--- src/rtl/getir_istek_zamanlayici.sv ---
// getir_istek_zamanlayici: issues PS fetches to L1B, tags in-order responses with their PS and drains stale ones after a flush
module getir_istek_zamanlayici #(
  parameter int PS_BIT       = 32,
  parameter int VERI_BIT     = 32,
  parameter int MAX_BEKLEYEN = 4
) (
  input  logic                                  clk_i,
  input  logic                                  rst_i,
  input  logic [PS_BIT-1:0]                     g1_ps_i,
  input  logic                                  g1_ps_gecerli_i,
  output logic                                  g1_ps_hazir_o,
  output logic [PS_BIT-1:0]                     l1b_istek_ps_o,
  output logic                                  l1b_istek_gecerli_o,
  input  logic                                  l1b_istek_hazir_i,
  input  logic [VERI_BIT-1:0]                   l1b_buyruk_i,
  input  logic                                  l1b_buyruk_gecerli_i,
  output logic                                  l1b_buyruk_hazir_o,
  output logic [VERI_BIT-1:0]                   g2_buyruk_o,
  output logic [PS_BIT-1:0]                     g2_ps_o,
  output logic                                  g2_gecerli_o,
  input  logic                                  g2_hazir_i,
  input  logic                                  cek_bosalt_i,
  output logic [$clog2(MAX_BEKLEYEN+1)-1:0]     bekleyen_sayisi_o,
  output logic                                  hata_o
);
  localparam int CW = $clog2(MAX_BEKLEYEN + 1);
  localparam int PW = $clog2(MAX_BEKLEYEN);
  localparam logic [CW-1:0] MAXC = CW'(MAX_BEKLEYEN);
  typedef enum logic {CALIS, BOSALT} durum_t;
  durum_t durum_q, durum_d;
  logic [PS_BIT-1:0] fifo_q [MAX_BEKLEYEN];
  logic [PW-1:0] yaz_q, yaz_d, oku_q, oku_d;
  logic [CW-1:0] canli_q, canli_d, bayat_q, bayat_d, toplam;
  logic hata_q, hata_d, itme, cekme, yanit;
  always_comb begin
    toplam = canli_q + bayat_q;
    l1b_istek_gecerli_o = g1_ps_gecerli_i && (toplam < MAXC) && !cek_bosalt_i;
    g1_ps_hazir_o = l1b_istek_gecerli_o && l1b_istek_hazir_i;
    itme = g1_ps_hazir_o;
    g2_gecerli_o = !cek_bosalt_i && durum_q == CALIS && canli_q != '0 && l1b_buyruk_gecerli_i;
    l1b_buyruk_hazir_o = cek_bosalt_i ? toplam != '0 : durum_q == BOSALT ? 1'b1 : canli_q != '0 && g2_hazir_i;
    yanit = l1b_buyruk_gecerli_i && l1b_buyruk_hazir_o;
    cekme = yanit && !cek_bosalt_i && durum_q == CALIS;
    hata_d = hata_q || (l1b_buyruk_gecerli_i && toplam == '0);
    // a flush turns every live request into a stale one; a response taken that cycle is already gone
    bayat_d = cek_bosalt_i ? bayat_q + canli_q - CW'(yanit) : bayat_q - CW'(yanit && durum_q == BOSALT);
    canli_d = cek_bosalt_i ? '0 : canli_q + CW'(itme) - CW'(cekme);
    yaz_d = cek_bosalt_i ? '0 : yaz_q + PW'(itme);
    oku_d = cek_bosalt_i ? '0 : oku_q + PW'(cekme);
    durum_d = bayat_d != '0 ? BOSALT : CALIS;
    l1b_istek_ps_o = g1_ps_i;
    g2_buyruk_o = l1b_buyruk_i;
    g2_ps_o = fifo_q[oku_q];
    bekleyen_sayisi_o = toplam;
    hata_o = hata_q;
  end
  always_ff @(posedge clk_i) begin
    if (rst_i) begin
      durum_q <= CALIS;
      yaz_q   <= '0;
      oku_q   <= '0;
      canli_q <= '0;
      bayat_q <= '0;
      hata_q  <= 1'b0;
    end else begin
      durum_q <= durum_d;
      yaz_q   <= yaz_d;
      oku_q   <= oku_d;
      canli_q <= canli_d;
      bayat_q <= bayat_d;
      hata_q  <= hata_d;
    end
  end
  always_ff @(posedge clk_i) begin
    if (itme) fifo_q[yaz_q] <= g1_ps_i;
  end
endmodule

--- config.mk ---
export PLATFORM = ihp-sg13g2
export DESIGN_NAME = getir_istek_zamanlayici
export DESIGN_NICKNAME = d
export VERILOG_FILES = /design/src/rtl/getir_istek_zamanlayici.sv
export SDC_FILE = /design/constraint.sdc
export NUM_CORES = 1
export LEC_CHECK = 0
export BUFFER_PORTS_ARGS = -buffer_cell sg13g2_buf_2
export CORE_ASPECT_RATIO = 2
export CORE_UTILIZATION = 58
export CTS_CLUSTER_DIAMETER = 80
export DETAILED_ROUTE_END_ITERATION = 6
export GPL_TIMING_DRIVEN = 0
export PLACE_DENSITY = 0.95
export RECOVER_POWER = 100
export SLEW_MARGIN = 20
export SYNTH_ARGS = -nofsm -noshare
export SYNTH_HDL_FRONTEND = slang
export SYNTH_SLANG_ARGS = --single-unit
--- constraint.sdc ---
create_clock -name clk_i -period 3.67 [get_ports clk_i]
set_clock_uncertainty 0.15 [all_clocks]
set_input_delay 0.734 -clock clk_i [delete_from_list [all_inputs] [get_ports clk_i]]
set_output_delay 0.734 -clock clk_i [all_outputs]
set_load 0.05 [all_outputs]
--- ihp-sg13g2_excerpts/config.mk ---
# From ihp-sg13g2/config.mk (excerpt)
# The design's config.mk overrides what is set with ?=.
export DONT_USE_CELLS += \
sg13g2_lgcp_1 \
sg13g2_sighold \
sg13g2_slgcp_1 \
sg13g2_dfrbp_2
export IO_PLACER_V ?= Metal2
export IO_PLACER_H ?= Metal3
export CORE_MARGIN ?= 17.5
export PLACE_DENSITY ?= 0.65
export MIN_ROUTING_LAYER    ?= Metal2
export MAX_ROUTING_LAYER    ?= Metal5
--- ihp-sg13g2_excerpts/tech.lef ---
# From ihp-sg13g2/lef/sg13g2_tech.lef (excerpt)
LAYER Metal1
  TYPE ROUTING ;
  DIRECTION HORIZONTAL ;
  PITCH 0.42 ;
  WIDTH 0.16 ;
END Metal1
LAYER Metal2
  TYPE ROUTING ;
  DIRECTION VERTICAL ;
  PITCH 0.48 ;
  WIDTH 0.20 ;
END Metal2
LAYER Metal3
  TYPE ROUTING ;
  DIRECTION HORIZONTAL ;
  PITCH 0.42 ;
  WIDTH 0.20 ;
END Metal3
LAYER Metal4
  TYPE ROUTING ;
  DIRECTION VERTICAL ;
  PITCH 0.48 ;
  WIDTH 0.20 ;
END Metal4
LAYER Metal5
  TYPE ROUTING ;
  DIRECTION HORIZONTAL ;
  PITCH 0.42 ;
  WIDTH 0.20 ;
END Metal5
# From ihp-sg13g2/lef/sg13g2_stdcell.lef (excerpt)
SITE CoreSite
  CLASS CORE ;
  SIZE 0.48 BY 3.78 ;
END CoreSite
--- ihp-sg13g2_excerpts/setRC.tcl ---
# From ihp-sg13g2/setRC.tcl (excerpt)
# Resistance in kohm and capacitance in pF, per um of wire. Final timing uses extracted values instead.
set_layer_rc -layer Metal2 -resistance 2.53519E-03 -capacitance 1.69121E-04
set_layer_rc -layer Metal3 -resistance 1.54329E-03 -capacitance 1.82832E-04
set_layer_rc -layer Metal4 -resistance 6.31424E-04 -capacitance 1.66454E-04
set_layer_rc -layer Metal5 -resistance 6.84051E-04 -capacitance 8.57431E-05
set_wire_rc -signal -resistance 2.07259E-03 -capacitance 1.73072E-04
set_wire_rc -clock -resistance 2.48603E-03 -capacitance 1.44812E-04
--- ihp-sg13g2_excerpts/cells.lib ---
/* An excerpt, not the whole library; the values are those that the flow read. It holds, for a
   selection of cell families, the type with the most total area after synthesis (run 1). It also
   covers part of the worst setup path after layout (run 1). Delay tables are given for some arcs of
   that path. Where several tables fit an arc's edges, the slowest sets its delay; tables that set
   no delay on this path are left out. Everything else is left out. */
/* ihp-sg13g2/lib/sg13g2_stdcell_typ_1p20V_25C.lib */
library (sg13g2_stdcell_typ_1p20V_25C) {
  delay_model : table_lookup;
  capacitive_load_unit (1,pf);
  leakage_power_unit : "1pW";
  time_unit : "1ns";
  voltage_unit : "1V";
  nom_temperature : 25;
  nom_voltage : 1.2;
  operating_conditions (sg13g2_stdcell_typ_1p20V_25C) {
    process : 1;
    temperature : 25;
    voltage : 1.2;
  }
  lu_table_template (TIMING_DELAY_7x7ds1) {
    variable_1 : input_net_transition;
    variable_2 : total_output_net_capacitance;
  }
  cell (sg13g2_buf_1) {
    area : 7.2576;
    cell_leakage_power : 110.317;
    pin (X) {
      direction : "output";
      function : "A";
      max_capacitance : 0.3;
      timing () {
        related_pin : "A";
        timing_sense : positive_unate;
        timing_type : combinational;
        cell_fall (TIMING_DELAY_7x7ds1) {
          index_1 ("0.0186, 0.0966, 0.174, 0.3294, 0.6408, 1.263, 2.5074");
          index_2 ("0.001, 0.0234, 0.039, 0.0648, 0.108, 0.18, 0.3");
          values ( \
            "0.0526983, 0.107891, 0.142774, 0.200168, 0.296146, 0.455843, 0.722237", \
            "0.0854813, 0.142136, 0.177085, 0.234525, 0.330515, 0.491617, 0.756459", \
            "0.105421, 0.163464, 0.198522, 0.256115, 0.352066, 0.511884, 0.778005", \
            "0.132725, 0.194589, 0.229552, 0.287209, 0.383192, 0.54323, 0.809102", \
            "0.16867, 0.237272, 0.27227, 0.32979, 0.425438, 0.585066, 0.851331", \
            "0.212305, 0.292907, 0.329177, 0.387075, 0.482603, 0.641712, 0.908017", \
            "0.262584, 0.362418, 0.402889, 0.463657, 0.559591, 0.719389, 0.985341" \
          );
        }
      }
    }
    pin (A) {
      direction : "input";
      capacitance : 0.00226339;
    }
  }
  cell (sg13g2_dfrbpq_1) {
    area : 48.9888;
    cell_leakage_power : 510.516;
    pin (Q) {
      direction : "output";
      function : "IQ";
      max_capacitance : 0.3;
      timing () {
        related_pin : "CLK";
        timing_sense : non_unate;
        timing_type : rising_edge;
        cell_rise (TIMING_DELAY_7x7ds1) {
          index_1 ("0.0186, 0.0966, 0.174, 0.3294, 0.6408, 1.263, 2.5074");
          index_2 ("0.001, 0.0234, 0.039, 0.0648, 0.108, 0.18, 0.3");
          values ( \
            "0.156312, 0.221556, 0.264872, 0.336742, 0.456284, 0.655461, 0.98727", \
            "0.193883, 0.259702, 0.303134, 0.374646, 0.494267, 0.693571, 1.02603", \
            "0.219552, 0.28525, 0.328671, 0.400172, 0.519756, 0.718981, 1.05283", \
            "0.258003, 0.323679, 0.367198, 0.438686, 0.558207, 0.75734, 1.0894", \
            "0.313349, 0.378983, 0.422406, 0.494019, 0.613563, 0.812697, 1.14462", \
            "0.389671, 0.455303, 0.498808, 0.570266, 0.689911, 0.889149, 1.22102", \
            "0.492522, 0.55849, 0.601935, 0.673454, 0.793027, 0.992345, 1.32417" \
          );
        }
      }
    }
    pin (CLK) {
      direction : "input";
      capacitance : 0.00276968;
    }
    pin (D) {
      direction : "input";
      capacitance : 0.00141962;
    }
    pin (RESET_B) {
      direction : "input";
      capacitance : 0.00508666;
    }
    ff (IQ,IQN) {
      clear : "RESET_B'";
      clocked_on : "CLK";
      next_state : "D";
    }
  }
  cell (sg13g2_mux2_1) {
    area : 18.144;
    cell_leakage_power : 246.339;
    pin (X) {
      direction : "output";
      function : "(!S*A0)+(S*A1)";
      max_capacitance : 0.3;
    }
    pin (A0) {
      direction : "input";
      capacitance : 0.00278055;
    }
    pin (A1) {
      direction : "input";
      capacitance : 0.00288461;
    }
    pin (S) {
      direction : "input";
      capacitance : 0.00505031;
    }
  }
  cell (sg13g2_mux4_1) {
    area : 38.1024;
    pin (X) {
      direction : "output";
      function : "(A0*(!S0*!S1))+(A1*(S0*!S1))+(A2*(!S0*S1))+(A3*(S0*S1))";
      max_capacitance : 0.3;
      timing () {
        related_pin : "S0";
        timing_sense : negative_unate;
        timing_type : combinational;
        when : "(A2 * !A3 * S1)";
        cell_fall (TIMING_DELAY_7x7ds1) {
          index_1 ("0.0186, 0.0966, 0.174, 0.3294, 0.6408, 1.263, 2.5074");
          index_2 ("0.001, 0.0234, 0.039, 0.0648, 0.108, 0.18, 0.3");
          values ( \
            "0.194835, 0.275779, 0.316005, 0.376246, 0.473544, 0.633285, 0.898353", \
            "0.234428, 0.315231, 0.355565, 0.416041, 0.513167, 0.672991, 0.938279", \
            "0.259685, 0.3404, 0.380296, 0.440952, 0.538142, 0.697789, 0.963171", \
            "0.296848, 0.377372, 0.417106, 0.477745, 0.574825, 0.734406, 0.999884", \
            "0.352369, 0.433161, 0.472763, 0.533236, 0.630368, 0.789764, 1.05485", \
            "0.432988, 0.514317, 0.554269, 0.61458, 0.711835, 0.871289, 1.13639", \
            "0.545097, 0.628162, 0.66899, 0.729649, 0.827378, 0.987331, 1.25271" \
          );
        }
      }
    }
    pin (A0) {
      direction : "input";
      capacitance : 0.0027824;
    }
    pin (A1) {
      direction : "input";
      capacitance : 0.00275974;
    }
    pin (A2) {
      direction : "input";
      capacitance : 0.00278105;
    }
    pin (A3) {
      direction : "input";
      capacitance : 0.00284281;
    }
    pin (S0) {
      direction : "input";
      capacitance : 0.00824878;
    }
    pin (S1) {
      direction : "input";
      capacitance : 0.00501805;
    }
  }
}
Cells and area after synthesis (run 1), for the excerpt's cell types --
Instances and area:
- dfrbpq_1 | count 140, total area 6858.4 sq um
- mux2_1 | count 127, total area 2304.3 sq um
- mux4_1 | count 32, total area 1219.3 sq um
- buf_1 | count 77, total area 558.8 sq um
- other types (30) | count 110, total area 1230.1 sq um
- total | count 486, total area 12170.9 sq um

Cell delays on the worst setup path of the routed design (run 1) --
Extracted parasitics: loads include the wires, and delays are computed at the effective capacitance, not at the whole load.
Start of the path: path kind register to output, launch clock arrival 0.3610 ns
Arc by arc:
- dfrbpq_1 | timing arc CLK -> Q, edge in and out rise -> rise, input wire delay 0.0000 ns, input transition 0.0247 ns, load 0.0042 pF, cell delay 0.1685 ns
- buf_1 | timing arc A -> X, edge in and out rise -> rise, input wire delay 0.0000 ns, input transition 0.0286 ns, load 0.0583 pF, cell delay 0.2168 ns
- buf_1 | timing arc A -> X, edge in and out rise -> rise, input wire delay 0.0003 ns, input transition 0.2414 ns, load 0.0345 pF, cell delay 0.2152 ns
- buf_1 | timing arc A -> X, edge in and out rise -> rise, input wire delay 0.0004 ns, input transition 0.1468 ns, load 0.1184 pF, cell delay 0.4260 ns
- mux4_1 | timing arc S0 -> X, edge in and out rise -> fall, input wire delay 0.0035 ns, input transition 0.4832 ns, load 0.0114 pF, cell delay 0.3616 ns
- buf_1 | timing arc A -> X, edge in and out fall -> fall, input wire delay 0.0002 ns, input transition 0.0718 ns, load 0.0548 pF, cell delay 0.2006 ns
End of the path: arrival 1.9554 ns, required time 2.7860 ns, slack 0.8306 ns

==> results of run 1 <==
per-stage QoR:
stage | hold WS (ns) | cells | setup WS [ns]
final | 0.159 | 850 | 0.831
after global routing | 0.172 | 850 | 0.712
after CTS | 0.166 | 850 | 0.830
after detailed placement | 0.158 | 789 | 1.07
after global placement | 0.144 | 766 | 1.33
after floorplan | 0.149 | 625 | 1.40
kinds of logic after synthesis:
logic type | synth area share
AND/OR/NAND/NOR | 0.0379
XOR/XNOR | 0.0155
other | 0.000596
buffers and inverters | 0.0725
AO/OA/AOI/OAI | 0.0173
multiplexers | 0.293
flip-flops | 0.564
how the worst min path moves through the flow:
| stage | cells past startpoint | startpoint | to | slack [ns] |
|---|---|---|---|---|
| floorplan | 1 | fifo_q[0][10]$_DFFE_PP_ | fifo_q[0][10]$_DFFE_PP_ | 0.15 |
| global placement | 2 | hata_o$_SDFF_PP0_ | hata_o$_SDFF_PP0_ | 0.14 |
| detailed placement | 2 | hata_o$_SDFF_PP0_ | hata_o$_SDFF_PP0_ | 0.16 |
| CTS | 2 | hata_o$_SDFF_PP0_ | hata_o$_SDFF_PP0_ | 0.17 |
| global route | 1 | fifo_q[3][9]$_DFFE_PP_ | fifo_q[3][9]$_DFFE_PP_ | 0.17 |
| finish | 2 | hata_o$_SDFF_PP0_ | hata_o$_SDFF_PP0_ | 0.16 |
report_power, final:
group	internal, W	switching, W
Clock	0.00130	0.000559
Combinational	0.000205	0.000354
Sequential	0.00223	0.0000467
Total	0.00373	0.000960
final cells by class:
type,count,area (sq um)
clock inverter,12,65.3
timing repair buffer,164,1260
inverter,4,21.8
tie,140,1020
multi-input combinational,245,4410
buffer,96,766
fill,813,4490
clock buffer,49,1500
sequential,140,6860
state kept, by name, indices dropped and copies added (netlist names):
signal / count
yaz_q: 2
hata_o: 1
durum_q: 1
canli_q: 3
bayat_q: 3
oku_q: 2
fifo_q: 128
worst max-delay path, stage by stage (launching register included):
cell      delay [ns]
dfrbpq_1        0.17
buf_1           0.22
buf_1           0.22
buf_1           0.43
mux4_1          0.36
buf_1           0.20
metal layers:
metal | GRT usage | share of wire | vias to the layer above
Metal1 | - | - | 2413
Metal2 | 0.302 | 0.57 | 2287
Metal3 | 0.146 | 0.40 | 83
Metal4 | 0.00168 | 0.030 | 0
Metal5 | 0 | 0 | -
cell usage in the layout, fill, tap and decap left out, types with 2 or more instances in the layout:
cell type,n
and2_1,3
mux4_1,32
buf_1,217
nor4_1,2
nand2_1,5
a22oi_1,2
or3_1,2
o21ai_1,6
a21o_1,3
nand3_1,6
nor2_1,15
mux2_1,127
inv_1,16
buf_2,37
tiehi,140
dfrbpq_1,140
xor2_1,5
buf_16,16
mux2_2,2
xnor2_1,8
nor2b_1,2
nor3_1,4
or2_1,2
a21oi_1,9
buf_8,35
dlygate4sd3_1,3
nand2b_1,3
==> run metrics, run 1 <==
grt total ovfl 0; H-tree depth 5; max_cap viols 0; hold buffer count at cts 0; pwr dens 295 nW/um^2; DIE AREA 33000 sq um; Syn Area/Cell 25.0 sq um; IO buf count 141; crit end category output port; top cell type by total area after synthesis dfrbpq_1; setup violators final 0; instance count of the mapped netlist 486; crit path max fanout 8; Metal2 wire length 14500 um; Initial Utilization 0.597; Final Util 0.780; Worst Hold Class reg -> reg; root buffer cell buf_8; status finished, violations left; Global Route Usage Sum 0.107; DIE WIDTH 137 um; synthesized area 12200 sq um; area fraction of the dominant cell type after synthesis 0.564; Worst R2R Start canli_q[1]$_SDFF_PP0_; period utilisation layout 0.774; violated checks fanout limit; Pins Over Slew Limit 0; most numerous cell in the Yosys netlist dfrbpq_1; synth warn 1; # rows 53; routed wire length 25500 um; setup tns final 0 ns; Reg2Reg Depth 10; Layout Nets 911; pin count of the biggest net entering global routing 17; leakage dissipation 398 nW; vias per cell 5.63; share of cells above drive strength 1 0.108; Core Area 20400 sq um; Relative slew margins 0.807; Reg clk slew, reported paths 0.03 ns; Layout area overhead 30.6%; GPL Wtd Cong 0.641; initial antenna violation count 0; Setup CP Type reg -> out; fin crit period 2.84 ns; Critical Path RT 2.79 ns; WL Metal3 10300 um; worst slew pin tran 0.483 ns; critical path launch point type flip-flop; antenna fix cells 0; Final Total Pwr 0.00469 W; post-cts sizing count 0; Max rail drop VDD 0.00363 V; via count 4783; global-route wire length before repair 39300 um; worst setup path start oku_q[0]$_SDFF_PP0_; largest cells by area after synthesis dfrbpq_1, mux2_1, mux4_1; IO Pins 175; Worst-Skew Late Latency 0.36 ns; ys flop type dfrbpq_1; max-fanout violation count 1; Detail Placement HPWL 19100 um; tap cells 0; R2R Setup Slk 0.92 ns; most frequent cells after synthesis dfrbpq_1, mux2_1, buf_1; clk sinks 140; post-route ant nets 0; CP Data Arrival Time 1.96 ns; post-DR wirelength/cell 30.0 um; DIE HEIGHT 240 um; placed cell area 14600 sq um; r2r endpoint fifo_q[0][7]$_DFFE_PP_; CTS tree built; flops & latches, synth 140; FMAX 0.352 GHz; sequential cell area fraction in the yosys report 0.564; TritonCTS Buffers 49; Setup Fix Bufs, Post-CTS 0; Cell variety after synth 34; vias in the first global route 5176; drt pass-1 iters 4; RSZ-0062 raised after global routing no; DRC viols 0; Clock Path Buffers 3; Metal4 Wirelength 766 um; CP endpoint g2_ps_o[30]; final hold vios 0; cell area after layout 15900 sq um; DRT iter0 DRCs 334
(Power assumes the default switching activity.)
==> inputs of run 2 (changes only) <==
Settings changed: CORE_UTILIZATION 58 to 49, PLACE_DENSITY 0.95 to 0.87.
Clock period 3.67 ns to 2.4 ns, I/O delays scaled along.
==> run 2 against run 1 <==
Effect of this change: the flow still finishes with violations (fanout limit); total power up 53%; hold slack better by 0.0047 ns; worst setup slack worse by 0.72 ns; critical path depth increased by 3; routed wire length shrank 7.9%; cell area increased by 0.61%; sequential power grew 53%; largest cell class unchanged.
==> run metrics, run 2 (synthesized netlist as in run 1, its figures left out) <==
status finished, violations left; violated checks fanout limit; worst slew pin tran 0.316 ns; DIE AREA 37800 sq um; pwr dens 448 nW/um^2; clk sinks 140; tap cells 0; hold_sp fifo_q[2][6]$_DFFE_PP_; root buffer cell buf_8; setup violators final 0; Reg2Reg Depth 13; CP Data Arrival Time 1.66 ns; GPL Wtd Cong 0.597; max_cap viols 0; Detail Placement HPWL 18300 um; crit path max fanout 8; Initial Utilization 0.501; drt pass-1 iters 7; TritonCTS Buffers 49; antenna fix cells 0; hold buffer count at cts 0; IO Pins 175; FILL cells 1145; max-fanout violation count 1; Largest regs fifo_q: 128 flops, bayat_q: 3 flops, canli_q: 3 flops; final hold vios 0; Pins Over Slew Limit 0; Critical Path RT 1.77 ns; share of cells above drive strength 1 0.147; vias per cell 5.21; pin count of the biggest net entering global routing 17; DIE HEIGHT 258 um; DRC viols 0; commonest non-fill, non-tap cell in the layout buf_1; global-route wire length before repair 35300 um; Setup Fix Bufs, Post-CTS 0; r2r endpoint fifo_q[1][0]$_DFFE_PP_; via count 4427; Core Area 24300 sq um; Hold Path Stages 1; Setup CP Type reg -> out; H-tree depth 5; DRT iter0 DRCs 183; period utilisation layout 0.955; Largest Register fifo_q; post-DR wirelength/cell 27.6 um; Worst Hold Path EP fifo_q[2][6]$_DFFE_PP_; R2R Setup Slk 0.14 ns; post-route ant nets 0; FMAX 0.436 GHz; initial antenna violation count 0; setup tns final 0 ns; CTS tree built; grt total ovfl 0; critical path launch point type flip-flop; Layout Nets 911; Worst-Skew Late Latency 0.37 ns; DIE WIDTH 146 um; max reg flops 128; vias in the first global route 4840; Final Total Pwr 0.00716 W; Clock Path Buffers 3; crit end category output port; Worst Hold Class reg -> reg; final setup margin 0.109 ns; most frequent cells in the layout buf_1, dfrbpq_1, tiehi; Global Route Usage Sum 0.0857; routed wire length 23500 um; Layout area overhead 31.4%; fin crit period 2.29 ns; Worst R2R Start canli_q[1]$_SDFF_PP0_; # rows 58; hold slack final 0.164 ns; leakage dissipation 634 nW; post-placement worst setup slack 0.0708 ns; RSZ-0062 raised after global routing no; IO buf count 141; post-cts sizing count 3; Reg clk slew, reported paths 0.03 ns; Relative slew margins 0.874; Max rail drop VDD 0.00453 V
-- run 2: cell type report --
type                    instances  area, sq um  share of cell area
repair buffers                164         1320              0.0827
clock inverters                12         65.3             0.00408
tie cells                     140         1020              0.0635
clock buffers                  49         1500              0.0940
multi-input cells             245         4420               0.277
flip-flops and latches        140         6860               0.429
plain buffers                  96          784              0.0490
inverters                       4         21.8             0.00136
-- run 2: routing by layer --
layer / GRT usage / part of all wire / vias up / wire length (um)
Metal5: 0 / 0 / - / 0
Metal1: - / - / 2410 / -
Metal4: 0 / 0.012 / 0 / 273
Metal3: 0.126 / 0.42 / 57 / 9860
Metal2: 0.230 / 0.57 / 1960 / 13400
-- run 2: report_power, final --
group | internal (W) | switching [W]
clock network | 0.00199 | 0.000839
registers | 0.00340 | 0.0000652
logic | 0.000335 | 0.000531
-- run 2: critical path, stage by stage, from the launching register on --
cell,delay (ns)
dfrbpq_1,0.18
buf_8,0.08
buf_1,0.17
a22oi_1,0.13
or3_1,0.16
a21oi_1,0.11
buf_4,0.13
buf_1,0.17
buf_4,0.18
-- run 2: worst max path at each step --
stage	startpoint	endpoint
after floorplan	cek_bosalt_i	canli_q[2]$_SDFF_PP0_
after global placement	oku_q[0]$_SDFF_PP0_	g2_ps_o[27]
after detailed placement	cek_bosalt_i	fifo_q[1][19]$_DFFE_PP_
after CTS	oku_q[0]$_SDFF_PP0_	g2_ps_o[29]
after global routing	canli_q[1]$_SDFF_PP0_	fifo_q[1][19]$_DFFE_PP_
final	canli_q[1]$_SDFF_PP0_	g1_ps_hazir_o
-- run 2: per-stage QoR --
step / instance area (sq um) / util / std cells
floorplan: 13200 / - / 625
global placement: 14500 / 0.595 / 766
detailed placement: 14600 / 0.602 / 789
CTS: 16200 / 0.666 / 850
global route: 16000 / 0.658 / 850
finish: 16000 / 0.658 / 850
